$ cat config.mk
export PLATFORM = asap7
export DESIGN_NAME = program_sequencer
export DESIGN_NICKNAME = d
export VERILOG_FILES = /design/src/rtl/program_sequencer_pkg.sv /design/src/rtl/pc_return_stack.sv /design/src/rtl/program_sequencer.sv
export SDC_FILE = /design/constraint.sdc
export NUM_CORES = 1
export LEC_CHECK = 0
export BUFFER_PORTS_ARGS = -buffer_cell BUFx2_ASAP7_75t_R
export CORE_MARGIN = 1.5
export CORE_UTILIZATION = 35
export CORNER = WC
export CTS_CLUSTER_DIAMETER = 25
export DETAILED_ROUTE_END_ITERATION = 12
export REMOVE_ABC_BUFFERS = 1
export SLEW_MARGIN = 5
export SYNTH_ARGS = -nofsm -noshare
export SYNTH_HDL_FRONTEND = slang
export SYNTH_SLANG_ARGS = --single-unit
export TNS_END_PERCENT = 20
$ cat constraint.sdc
# times in ps, capacitances in fF
create_clock -name clk -period 1050 [get_ports clk]
set_clock_uncertainty 15 [all_clocks]
set_input_delay 52.5 -clock clk [delete_from_list [all_inputs] [get_ports clk]]
set_output_delay 52.5 -clock clk [all_outputs]
set_load 1 [all_outputs]
$ cat src/rtl/program_sequencer_pkg.sv
// Command encoding and strobe priority decode shared by the program sequencer.
// Optional return stack is enabled by defining PROGRAM_SEQUENCER_STACK_EN.
package program_sequencer_pkg;

  typedef enum logic [2:0] {
    CMD_NONE   = 3'd0,
    CMD_INC    = 3'd1,
    CMD_LOAD   = 3'd2,
    CMD_BRANCH = 3'd3,
    CMD_CALL   = 3'd4,
    CMD_RET    = 3'd5
  } cmd_e;

  // ret > call > branch > load > inc; without a stack ret vanishes and call degrades to load
  function automatic cmd_e decode_cmd(
    input logic inc,
    input logic load,
    input logic branch,
    input logic call,
    input logic ret,
    input logic stack_en
  );
    cmd_e cmd;
    cmd = CMD_NONE;
    if (stack_en && ret)  cmd = CMD_RET;
    else if (call)        cmd = stack_en ? CMD_CALL : CMD_LOAD;
    else if (branch)      cmd = CMD_BRANCH;
    else if (load)        cmd = CMD_LOAD;
    else if (inc)         cmd = CMD_INC;
    return cmd;
  endfunction

endpackage

$ cat src/rtl/pc_return_stack.sv
// LIFO of return addresses with depth tracking; pushes when full and pops when
// empty are dropped and reported as single-cycle pulses.
module pc_return_stack #(
  parameter int WIDTH       = 11,
  parameter int STACK_DEPTH = 4,
  localparam int DW         = $clog2(STACK_DEPTH + 1)
) (
  input  logic             clk,
  input  logic             rst,
  input  logic             push,
  input  logic             pop,
  input  logic [WIDTH:0]   push_data,
  output logic [WIDTH:0]   top_data,
  output logic [DW-1:0]    depth,
  output logic             full,
  output logic             empty,
  output logic             ovf_pulse,
  output logic             unf_pulse
);

  localparam int AW = (STACK_DEPTH > 1) ? $clog2(STACK_DEPTH) : 1;

  logic [DW-1:0]  depth_reg, depth_next;
  logic [WIDTH:0] entries [STACK_DEPTH];
  logic [AW-1:0]  top_idx;
  logic           do_push, do_pop;

  assign full      = (depth_reg == DW'(STACK_DEPTH));
  assign empty     = (depth_reg == '0);
  assign do_push   = push && !full;
  assign do_pop    = pop && !empty;
  assign ovf_pulse = push && full;
  assign unf_pulse = pop && empty;
  assign depth     = depth_reg;

  always_comb begin
    depth_next = depth_reg;
    if (do_push)     depth_next = depth_reg + DW'(1);
    else if (do_pop) depth_next = depth_reg - DW'(1);
  end

  always_ff @(posedge clk) begin
    if (!rst) depth_reg <= '0;
    else      depth_reg <= depth_next;
  end

  // Entry gi is written only by the push that makes depth gi+1; contents need no reset
  for (genvar gi = 0; gi < STACK_DEPTH; gi++) begin : g_entry
    logic [WIDTH:0] entry_reg;
    always_ff @(posedge clk) begin
      if (rst && do_push && depth_reg == DW'(gi)) entry_reg <= push_data;
    end
    assign entries[gi] = entry_reg;
  end

  assign top_idx  = AW'(depth_reg - DW'(1));
  assign top_data = entries[top_idx];

endmodule

$ cat src/rtl/program_sequencer.sv
// Program counter with inc/load/branch/call/ret commands and optional return
// stack (PROGRAM_SEQUENCER_STACK_EN); synchronous active-low reset.
module program_sequencer #(
  parameter int WIDTH        = 11,
  parameter int STACK_DEPTH  = 4,
  parameter int RESET_VECTOR = 0,
  parameter int STEP         = 1
) (
  input  logic                             clk,
  input  logic                             rst,
  input  logic                             inc_pc,
  input  logic                             load_pc,
  input  logic                             branch_pc,
  input  logic                             call_pc,
  input  logic                             ret_pc,
  input  logic [WIDTH:0]                   pc_val,
  input  logic [WIDTH:0]                   pc_offset,
  output logic [WIDTH:0]                   pc,
  output logic [$clog2(STACK_DEPTH+1)-1:0] depth,
  output logic                             stack_full,
  output logic                             stack_ovf,
  output logic                             stack_unf
);

  import program_sequencer_pkg::*;

  localparam int PW = WIDTH + 1;
  localparam int DW = $clog2(STACK_DEPTH + 1);
`ifdef PROGRAM_SEQUENCER_STACK_EN
  localparam logic STACK_EN = 1'b1;
`else
  localparam logic STACK_EN = 1'b0;
`endif

  cmd_e           cmd;
  logic [WIDTH:0] pc_reg, pc_next, stack_top;
  logic           stack_empty;

  assign cmd = decode_cmd(inc_pc, load_pc, branch_pc, call_pc, ret_pc, STACK_EN);

  always_comb begin
    pc_next = pc_reg;
    case (cmd)
      CMD_INC:    pc_next = pc_reg + PW'(STEP);
      CMD_LOAD:   pc_next = pc_val;
      CMD_BRANCH: pc_next = pc_reg + pc_offset;
      CMD_CALL:   pc_next = pc_val;
      CMD_RET:    pc_next = stack_empty ? pc_reg : stack_top;
      default:    pc_next = pc_reg;
    endcase
  end

  always_ff @(posedge clk) begin
    if (!rst) pc_reg <= PW'(RESET_VECTOR);
    else      pc_reg <= pc_next;
  end

  assign pc = pc_reg;

`ifdef PROGRAM_SEQUENCER_STACK_EN
  logic          ovf_pulse, unf_pulse, ovf_reg, unf_reg, full_int;
  logic [DW-1:0] depth_int;

  pc_return_stack #(
    .WIDTH       (WIDTH),
    .STACK_DEPTH (STACK_DEPTH)
  ) u_stack (
    .clk       (clk),
    .rst       (rst),
    .push      (cmd == CMD_CALL),
    .pop       (cmd == CMD_RET),
    .push_data (pc_reg + PW'(STEP)),
    .top_data  (stack_top),
    .depth     (depth_int),
    .full      (full_int),
    .empty     (stack_empty),
    .ovf_pulse (ovf_pulse),
    .unf_pulse (unf_pulse)
  );

  always_ff @(posedge clk) begin
    if (!rst) begin
      ovf_reg <= 1'b0;
      unf_reg <= 1'b0;
    end else begin
      ovf_reg <= ovf_reg | ovf_pulse;
      unf_reg <= unf_reg | unf_pulse;
    end
  end

  assign depth      = depth_int;
  assign stack_full = full_int;
  assign stack_ovf  = ovf_reg;
  assign stack_unf  = unf_reg;
`else
  assign stack_top   = '0;
  assign stack_empty = 1'b1;
  assign depth       = '0;
  assign stack_full  = 1'b0;
  assign stack_ovf   = 1'b0;
  assign stack_unf   = 1'b0;
`endif

endmodule

==> flow_summary.yaml, run 1 <==
cells_and_area:
  syn2layout_area_growth_pct: 16.8
  fillers: 365
  n_antenna_cell: 0
  fin_nets: 274
  final_util_pct: 43.1
  design_area_sq_um: 27.5
  largest_register_ffs: 12
  drive_gt1_share_pct: 51.5
logic_synthesis:
  ys_ff_latch: 12
  synth_top_area_share_pct: 14.9
  yosysTopAreaCell: "DFFHQNx1"
  synth_cell_types: 37
  yosysMostFrequentCell: "INVx1"
  async_flop_share_pct: 0
  ys_warn_count: 1
  synth_ff_type: "DFFHQNx1"
  netlist_instances: 207
  syn_area_sq_um: 23.6
  ys_top_cells_by_area: "DFFHQNx1 15%, XNOR2x2 10%, OA211x2 9.4%, OA21x2 6.5%, AND2x2 5.6%"
  synth.avg_cell_area_sq_um: 0.114
  synthTopCellsByCount: "21 x INVx1, 19 x OA211x2"
  seq_area_frac_synth_pct: 14.9
sta:
  slew_violations: 0
  final-setup-viol-count: 0
  post-route-period-util_pct: 61.7
  rsz0062_at_grt: "no"
  fmax_ghz: 1.54
  hold_violations: 0
  fin_crit_ps: 648
  worst_pin_slew_ps: 175
  maxSlewHeadroom_pct: 45.3
  fin_setup_tns_ps: 0
floorplanning:
  ios: 49
  die-area_sq_um: 126
  start_util_pct: 36.9
  die_h_um: 11.2
  placeableCoreArea_sq_um: 63.8
  fp-row-count: 29
  die_w_um: 11.2
grt:
  grt_pass1_vias: 1826
  overflow: 0
  grt_pass1_wl_um: 892
  grt_start_max_net_pins: 18
  grt_usage_pct: 5.50
worst_setup_path:
  crit_slowest_cell: "INVx1"
  cp_cell_sequence: "BUFx2 -> INVx1 -> OAI21x1 -> INVx1 -> FAx1 -> INVx1 -> AO21x1 -> AO221x1 -> AO33x2 -> AOI211x1 -> XNOR2x2 -> AO221x1 -> AND2x4"
  cp.required_ps: 1096
  r2r_start: "pc[0]"
  cp-end-kind: "register"
  worst_r2r_endpoint: "pc[6]"
  reg2reg_slack_ps: 438
  critPathMostFrequentCell: "INVx1"
  r2r_cells: 11
  critical_path.top_delay_family: "compound AO/OA/AOI/OAI gates"
  arrival_ps: 694
  critPathLaunchType: "input pin"
  worst_path_largest_cell_delay_ps: 71
  worstPathMaxFanout: 12
  path_buf_inv: 4
  crit_type: "in2reg"
power_and_ir_drop:
  p_leak_nw: 296
  comb_power_share_pct: 55.3
  p_switching_uw: 16.2
  power.density_nw_per_um2: 1670
  peakVddDrop_uv: 366
  seq_power_share_pct: 28.2
  clkPwrFrac_pct: 16.5
  swShare_pct: 35.2
  power.internal_uw: 29.5
clock_network:
  numCtsBuffers: 3
  clock_path_buffers: 2
  clk_latency_ps: 62
  cts_tree: "done"
  cts_resized: 0
  root_buffer: "BUFx2"
  cts-htree-levels: 1
  postCtsSetupBuffers: 0
  hold_buffers: 0
  path_clk_slew_ps: 40
  cts.sinks: 12
placed_design:
  placed_area_sq_um: 27.2
  gp_congestion: 0.512
  port_buffers: 41
  dp_hpwl_um: 447
job:
  drv_cap: 0
routing:
  drtPass1Iterations: 4
  routed_wl_um: 566
  routedLengthm2_um: 243
  wl_m3_um: 258
  viasPerCell: 6.70
  post_drt_wl_per_cell_um: 1.89
  route.detailed.drc: 0
  drt-initial-drc-count: 55
  vias: 2002
  wl_m4_um: 46
  ant_nets: 0
status:
  status: "finished, final reports clean"
hold_path:
  whs_path_depth: 2
  min_from: "rst"
  hp-class: "in2reg"
  whs_endpoint: "pc[9]"
==> layout make-up <==
type                            count  area (sq um)  area share (%)
Multi-Input combinational cell    156          17.8            64.5
Sequential cell                    12          3.50            12.7
Timing Repair Buffer               42          3.06            11.1
Tap cell                           58          1.69            6.14
Inverter                           21         0.919            3.34
Clock buffer                        4         0.335            1.22
Tie cell                            6         0.262           0.953
==> cells by family after synthesis <==
kind of cell	count (synthesis)	synth area share, %
DFF	12	14.9
and+or+nand+nor	56	21.7
buffers and inverters	38	9.59
xor gates and xnor gates	19	13.1
adders and majority gates	4	2.54
other	1	0.186
AOI/OAI and AO/OA	77	38.1
==> stage by stage <==
step	instances	power [mW]	worst slack, ps	hold WS [ps]
detailed placement	295	0.0389	332	98.5
CTS	299	0.0463	404	23.2
floorplan	195	0.0336	426	40.4
finish	299	0.0460	402	25.5
global placement	295	0.0388	335	97.9
global route	299	0.0480	378	22.5
==> metal layers <==
metal,part of all wire [%],vias to the layer above,GRT usage [%]
M1,-,790,-
M2,43,1085,12.6
M3,46,105,10.6
M4,8.1,22,2.19
M5,3.2,0,1.20
M6,0,0,0
M7,0,-,0
==> placed cells by master, fill, tap and decap left out, types with 7 or more instances in the layout <==
cell type and n:
BUFx2 45, INVx1 21, OA211x2 19, AO21x1 15, AND2x2 15, OA21x2 15
XNOR2x2 15, NAND2x1 12, DFFHQNx1 12, OR3x1 7, AND3x1 7
==> worst max-delay path by stage <==
| stage | from | end | slack [ps] | cells after the start |
|---|---|---|---|---|
| 6_report | inc_pc | pc[6] | 402 | 13 |
| 5_1_grt | inc_pc | pc[6] | 378 | 13 |
| 4_1_cts | inc_pc | pc[6] | 404 | 13 |
| 3_5_place_dp | inc_pc | pc[6] | 332 | 13 |
| 3_3_place_gp | inc_pc | pc[6] | 335 | 13 |
| 2_1_floorplan | branch_pc | pc[6] | 426 | 12 |
==> power by group through the flow <==
stage | registers (mW) | logic [mW] | clock network [mW]
after floorplan | 0.0133 | 0.0203 | 0
after global placement | 0.0134 | 0.0254 | 0
after detailed placement | 0.0134 | 0.0255 | 0
after CTS | 0.0130 | 0.0256 | 0.00772
after global routing | 0.0131 | 0.0269 | 0.00806
final | 0.0130 | 0.0254 | 0.00761
Note: power is estimated with default switching activity, not from simulation.
==> inputs of run 2 (changes only) <==
==> constraint.sdc (replaced) <==
# times in ps, capacitances in fF
create_clock -name clk -period 650 [get_ports clk]
set_clock_uncertainty 15 [all_clocks]
set_input_delay 32.5 -clock clk [delete_from_list [all_inputs] [get_ports clk]]
set_output_delay 32.5 -clock clk [all_outputs]
set_load 1 [all_outputs]
==> run 2 against run 1 <==
  * Register-to-register slack got worse by 380 ps
  * Critical path type is now reg2reg
  * Sequential share of layout area fell by 0.23 points
  * Largest power group unchanged
  * Sequential power rose by 61%
  * Largest cell class unchanged
==> flow_summary.yaml, run 2 (same netlist as run 1, synthesis figures left out) <==
status:
  status: "finished, final reports clean"
power_and_ir_drop:
  p_leak_nw: 305
  power.density_nw_per_um2: 2680
  peakVddDrop_uv: 704
grt:
  grt_pass1_wl_um: 908
  grt_usage_pct: 5.59
  grt_pass1_vias: 1872
  grt_start_max_net_pins: 13
  overflow: 0
routing:
  vias: 1995
  viasPerCell: 6.52
  post_drt_wl_per_cell_um: 1.88
  drt-initial-drc-count: 47
  ant_nets: 0
  route.detailed.drc: 0
  drtPass1Iterations: 3
  routed_wl_um: 574
hold_path:
  whs_path_depth: 2
  hp-class: "in2reg"
worst_setup_path:
  r2r_start: "pc[1]"
  r2r_cells: 10
  reg2reg_slack_ps: 62
  cp-endpoint: "pc[6]"
  cp-end-kind: "register"
  worstSetupStartpoint: "pc[1]"
  worstPathMaxFanout: 4
  crit_slowest_cell: "DFFHQNx1"
  crit_cells: 10
  critical_path.top_delay_family: "compound AO/OA/AOI/OAI gates"
  path_buf_inv: 2
  worst_r2r_endpoint: "pc[6]"
  cp_cell_sequence: "INVx1 -> FAx1 -> INVx1 -> AO21x1 -> AO221x1 -> AO33x2 -> AOI211x1 -> XNOR2x2 -> AO221x1 -> AND2x4"
  cp.required_ps: 700
  worst_path_largest_cell_delay_ps: 94
  crit_type: "reg2reg"
  critPathLaunchType: "register"
  arrival_ps: 638
sta:
  fin_setup_tns_ps: 0
  worst_pin_slew_ps: 140
  post-route-period-util_pct: 90.5
  fin_crit_ps: 588
  fmax_ghz: 1.70
  maxSlewHeadroom_pct: 56.1
  slew_violations: 0
  hold_violations: 0
  rsz0062_at_grt: "no"
  final-setup-viol-count: 0
floorplanning:
  die_w_um: 11.2
  die_h_um: 11.2
  fp-row-count: 29
  ios: 49
  die-area_sq_um: 126
  placeableCoreArea_sq_um: 63.8
  start_util_pct: 36.9
clock_network:
  clk_latency_ps: 64
  clock_path_buffers: 2
  cts-htree-levels: 1
  cts_resized: 0
  cts_tree: "done"
  path_clk_slew_ps: 41
  hold_buffers: 0
  numCtsBuffers: 3
  postCtsSetupBuffers: 0
  root_buffer: "BUFx2"
  cts.sinks: 12
placed_design:
  port_buffers: 41
  gp_congestion: 0.528
  place_inst: 302
  dp_hpwl_um: 467
cells_and_area:
  n_antenna_cell: 0
  syn2layout_area_growth_pct: 19.0
  fin_nets: 281
  fin_cells: 306
  drive_gt1_share_pct: 52.8
  largest_register_ffs: 12
  final_cell_mix: "52 x BUFx2, 21 x INVx1, 19 x OA211x2"
  final_common_cell: "BUFx2"
job:
  drv_cap: 0
## run 2: cell count changes in the layout (fill, tap and decap cells not counted), sizes merged
| cell | change |
|---|---|
| BUF | +7 |
## run 2: worst register-to-register path, stage delays in order (launching register included)
cell	delay, ps
DFFHQNx1	94
INVx1	37
FAx1	56
INVx1	39
AO21x1	38
AO221x1	59
AO33x2	67
AOI211x1	45
XNOR2x2	66
AO221x1	46
AND2x4	29
## run 2: metrics by stage
step	power [mW]	cell area, sq um	hold slack (ps)	util (%)	worst slack [ps]
2_1_floorplan	0.0541	22.4	20.4	-	46.1
6_report	0.0751	28.0	2.93	43.9	61.9
3_5_place_dp	0.0632	27.7	79.1	43.4	14.3
5_1_grt	0.0779	28.0	3.38	43.9	45.1
3_3_place_gp	0.0631	27.7	78.9	43.4	17.4
4_1_cts	0.0752	28.0	4.25	43.9	61.0
## run 2: metal layers
metal | global-route usage, % | routed length [um] | part of all wire (%) | vias up
M2 | 12.6 | 243 | 42 | 1077
M4 | 2.61 | 49 | 8.5 | 25
M1 | - | - | - | 806
M7 | 0 | 0 | 0 | -
M3 | 10.8 | 261 | 45 | 87
M5 | 1.13 | 19 | 3.3 | 0
M6 | 0 | 0 | 0 | 0
## run 2: worst min-delay path by stage
stage	from	endpoint	slack [ps]
2_1_floorplan	rst	pc[9]	20
3_3_place_gp	rst	pc[9]	79
3_5_place_dp	rst	pc[9]	79
4_1_cts	rst	pc[9]	4
5_1_grt	rst	pc[9]	3
6_report	rst	pc[9]	3
## run 2: where the power goes
part	switching, mW	internal [mW]	leakage [nW]
Clock	0.00672	0.00587	4.71
Combinational	0.0185	0.0228	266
Sequential	0.00150	0.0194	34.4
## run 2: layout make-up
| cell class | count | area [sq um] |
|---|---|---|
| fill | 384 | 35.8 |
| tie | 6 | 0.262 |
| sequential | 12 | 3.50 |
| tap | 58 | 1.69 |
| inverter | 21 | 0.919 |
| timing repair buffer | 49 | 3.57 |
| multi-input combinational | 156 | 17.8 |
| clock buffer | 4 | 0.335 |
==> inputs of run 3 (changes only) <==
--- a/config.mk
+++ b/config.mk
@@ -11,6 +11,7 @@
 export CORNER = WC
 export CTS_CLUSTER_DIAMETER = 25
 export DETAILED_ROUTE_END_ITERATION = 12
+export PLACE_DENSITY = 0.56
 export REMOVE_ABC_BUFFERS = 1
 export SLEW_MARGIN = 5
 export SYNTH_ARGS = -nofsm -noshare
==> run 3 against run 2 <==
  * Critical endpoint unchanged
  * Critical path depth grew 1
  * Global-route usage grew 0.18 points
  * Sequential share of layout area grew 0.052 points
  * Die area is the same
  * Utilization shrank 0.18 points
  * First-iteration DRC count grew 4.3%
  * Largest cell class unchanged
  * Wire length grew 3.8%
  * Hold slack gained 4.3 ps
  * Count of clock-buffer cells in the layout shrank 1
  * Fmax grew 1.1%
  * Clock power shrank 24%
==> flow_summary.yaml, run 3 (same netlist as run 1, synthesis figures left out) <==
placed_design:
  gp_congestion: 0.528
  place_inst: 302
  dp_hpwl_um: 478
  port_buffers: 41
worst_setup_path:
  worstSetupStartpoint: "pc[0]"
  worstPathMaxFanout: 4
  critPathLaunchType: "register"
  worst_r2r_endpoint: "pc[6]"
  r2r_cells: 11
  r2r_start: "pc[0]"
  cp-end-kind: "register"
  arrival_ps: 628
  crit_type: "reg2reg"
  reg2reg_slack_ps: 69
  cp.required_ps: 697
  cp-endpoint: "pc[6]"
sta:
  rsz0062_at_grt: "no"
  post-route-period-util_pct: 89.5
  fin_crit_ps: 581
  final-setup-viol-count: 0
  fin_setup_tns_ps: 0
  hold_violations: 0
  worst_pin_slew_ps: 152
  maxSlewHeadroom_pct: 52.5
  fmax_ghz: 1.72
  slew_violations: 0
  holdWs_ps: 7.22
clock_network:
  cts_resized: 0
  root_buffer: "BUFx2"
  clk_latency_ps: 61
  hold_buffers: 0
  clock_path_buffers: 2
  cts.sinks: 12
  path_clk_slew_ps: 35
  cts_tree: "done"
  postCtsSetupBuffers: 0
  cts-htree-levels: 1
  numCtsBuffers: 3
cells_and_area:
  final_common_cell: "BUFx2"
  final_cell_mix: "52 x BUFx2, 21 x INVx1, 19 x OA211x2"
  fin_nets: 281
  largest_register_ffs: 12
  syn2layout_area_growth_pct: 18.5
  drive_gt1_share_pct: 52.6
  n_antenna_cell: 0
  fin_cells: 305
power_and_ir_drop:
  swShare_pct: 36.1
  fin_total_pwr_uw: 72.4
  peakVddDrop_uv: 525
  p_switching_uw: 26.1
  power.internal_uw: 46.0
  comb_power_share_pct: 57.7
  power.density_nw_per_um2: 2590
  p_leak_nw: 303
  seq_power_share_pct: 29.0
  clkPwrFrac_pct: 13.3
routing:
  vias: 2091
  viasPerCell: 6.86
  route.detailed.drc: 0
  drt-initial-drc-count: 49
  routed_wl_um: 596
  ant_nets: 0
  post_drt_wl_per_cell_um: 1.95
  drtPass1Iterations: 3
floorplanning:
  die_w_um: 11.2
  die-area_sq_um: 126
  die_h_um: 11.2
  placeableCoreArea_sq_um: 63.8
  fp-row-count: 29
  start_util_pct: 36.9
  ios: 49
hold_path:
  hp-class: "in2reg"
grt:
  grt_pass1_vias: 1918
  grt_start_max_net_pins: 13
  grt_pass1_wl_um: 927
  overflow: 0
  grt_usage_pct: 5.77
job:
  drv_cap: 0
status:
  status: "finished, final reports clean"
run 3: worst min-delay path by stage:
stage / to / startpoint / cells past startpoint
after floorplan: pc[9] / rst / 1
after global placement: pc[9] / rst / 2
after detailed placement: pc[9] / rst / 2
after CTS: pc[9] / rst / 2
after global routing: pc[9] / rst / 2
final: pc[9] / rst / 2
run 3: power by group through the flow:
stage	Combinational (mW)	Clock [mW]	Sequential, mW
final	0.0417	0.00962	0.0210
after detailed placement	0.0417	0	0.0216
after global placement	0.0417	0	0.0216
after CTS	0.0418	0.00969	0.0210
after global routing	0.0439	0.0103	0.0211
after floorplan	0.0327	0	0.0214
run 3: layer usage:
metal	up-vias	wire, um	global-route usage [%]
M5	0	20	1.03
M6	0	0	0
M4	23	54	2.32
M2	1146	247	13.4
M1	805	-	-
M7	-	0	0
M3	117	275	11.2
run 3: metrics by stage:
stage	cell area (sq um)	setup slack (ps)	util, %
finish	27.9	68.6	43.7
global route	27.9	55.9	43.7
CTS	27.9	72.1	43.7
detailed placement	27.7	23.3	43.4
global placement	27.7	21.3	43.4
floorplan	22.4	46.1	-
run 3: cell type report:
| cell class | count | area [sq um] |
|---|---|---|
| well taps | 58 | 1.69 |
| flip-flops and latches | 12 | 3.50 |
| fillers | 378 | 35.9 |
| multi-input cells | 156 | 17.8 |
| clock buffers | 3 | 0.219 |
| repair buffers | 49 | 3.57 |
| tie cells | 6 | 0.262 |
| inverters | 21 | 0.919 |
run 3: worst max-delay path: stages, from the launching register on:
cell      delay, ps
DFFHQNx1         79
INVx1            18
AND2x2           38
FAx1             46
INVx1            38
AO21x1           38
AO221x1          58
AO33x2           66
AOI211x1         44
XNOR2x2          66
AO221x1          46
AND2x4           29
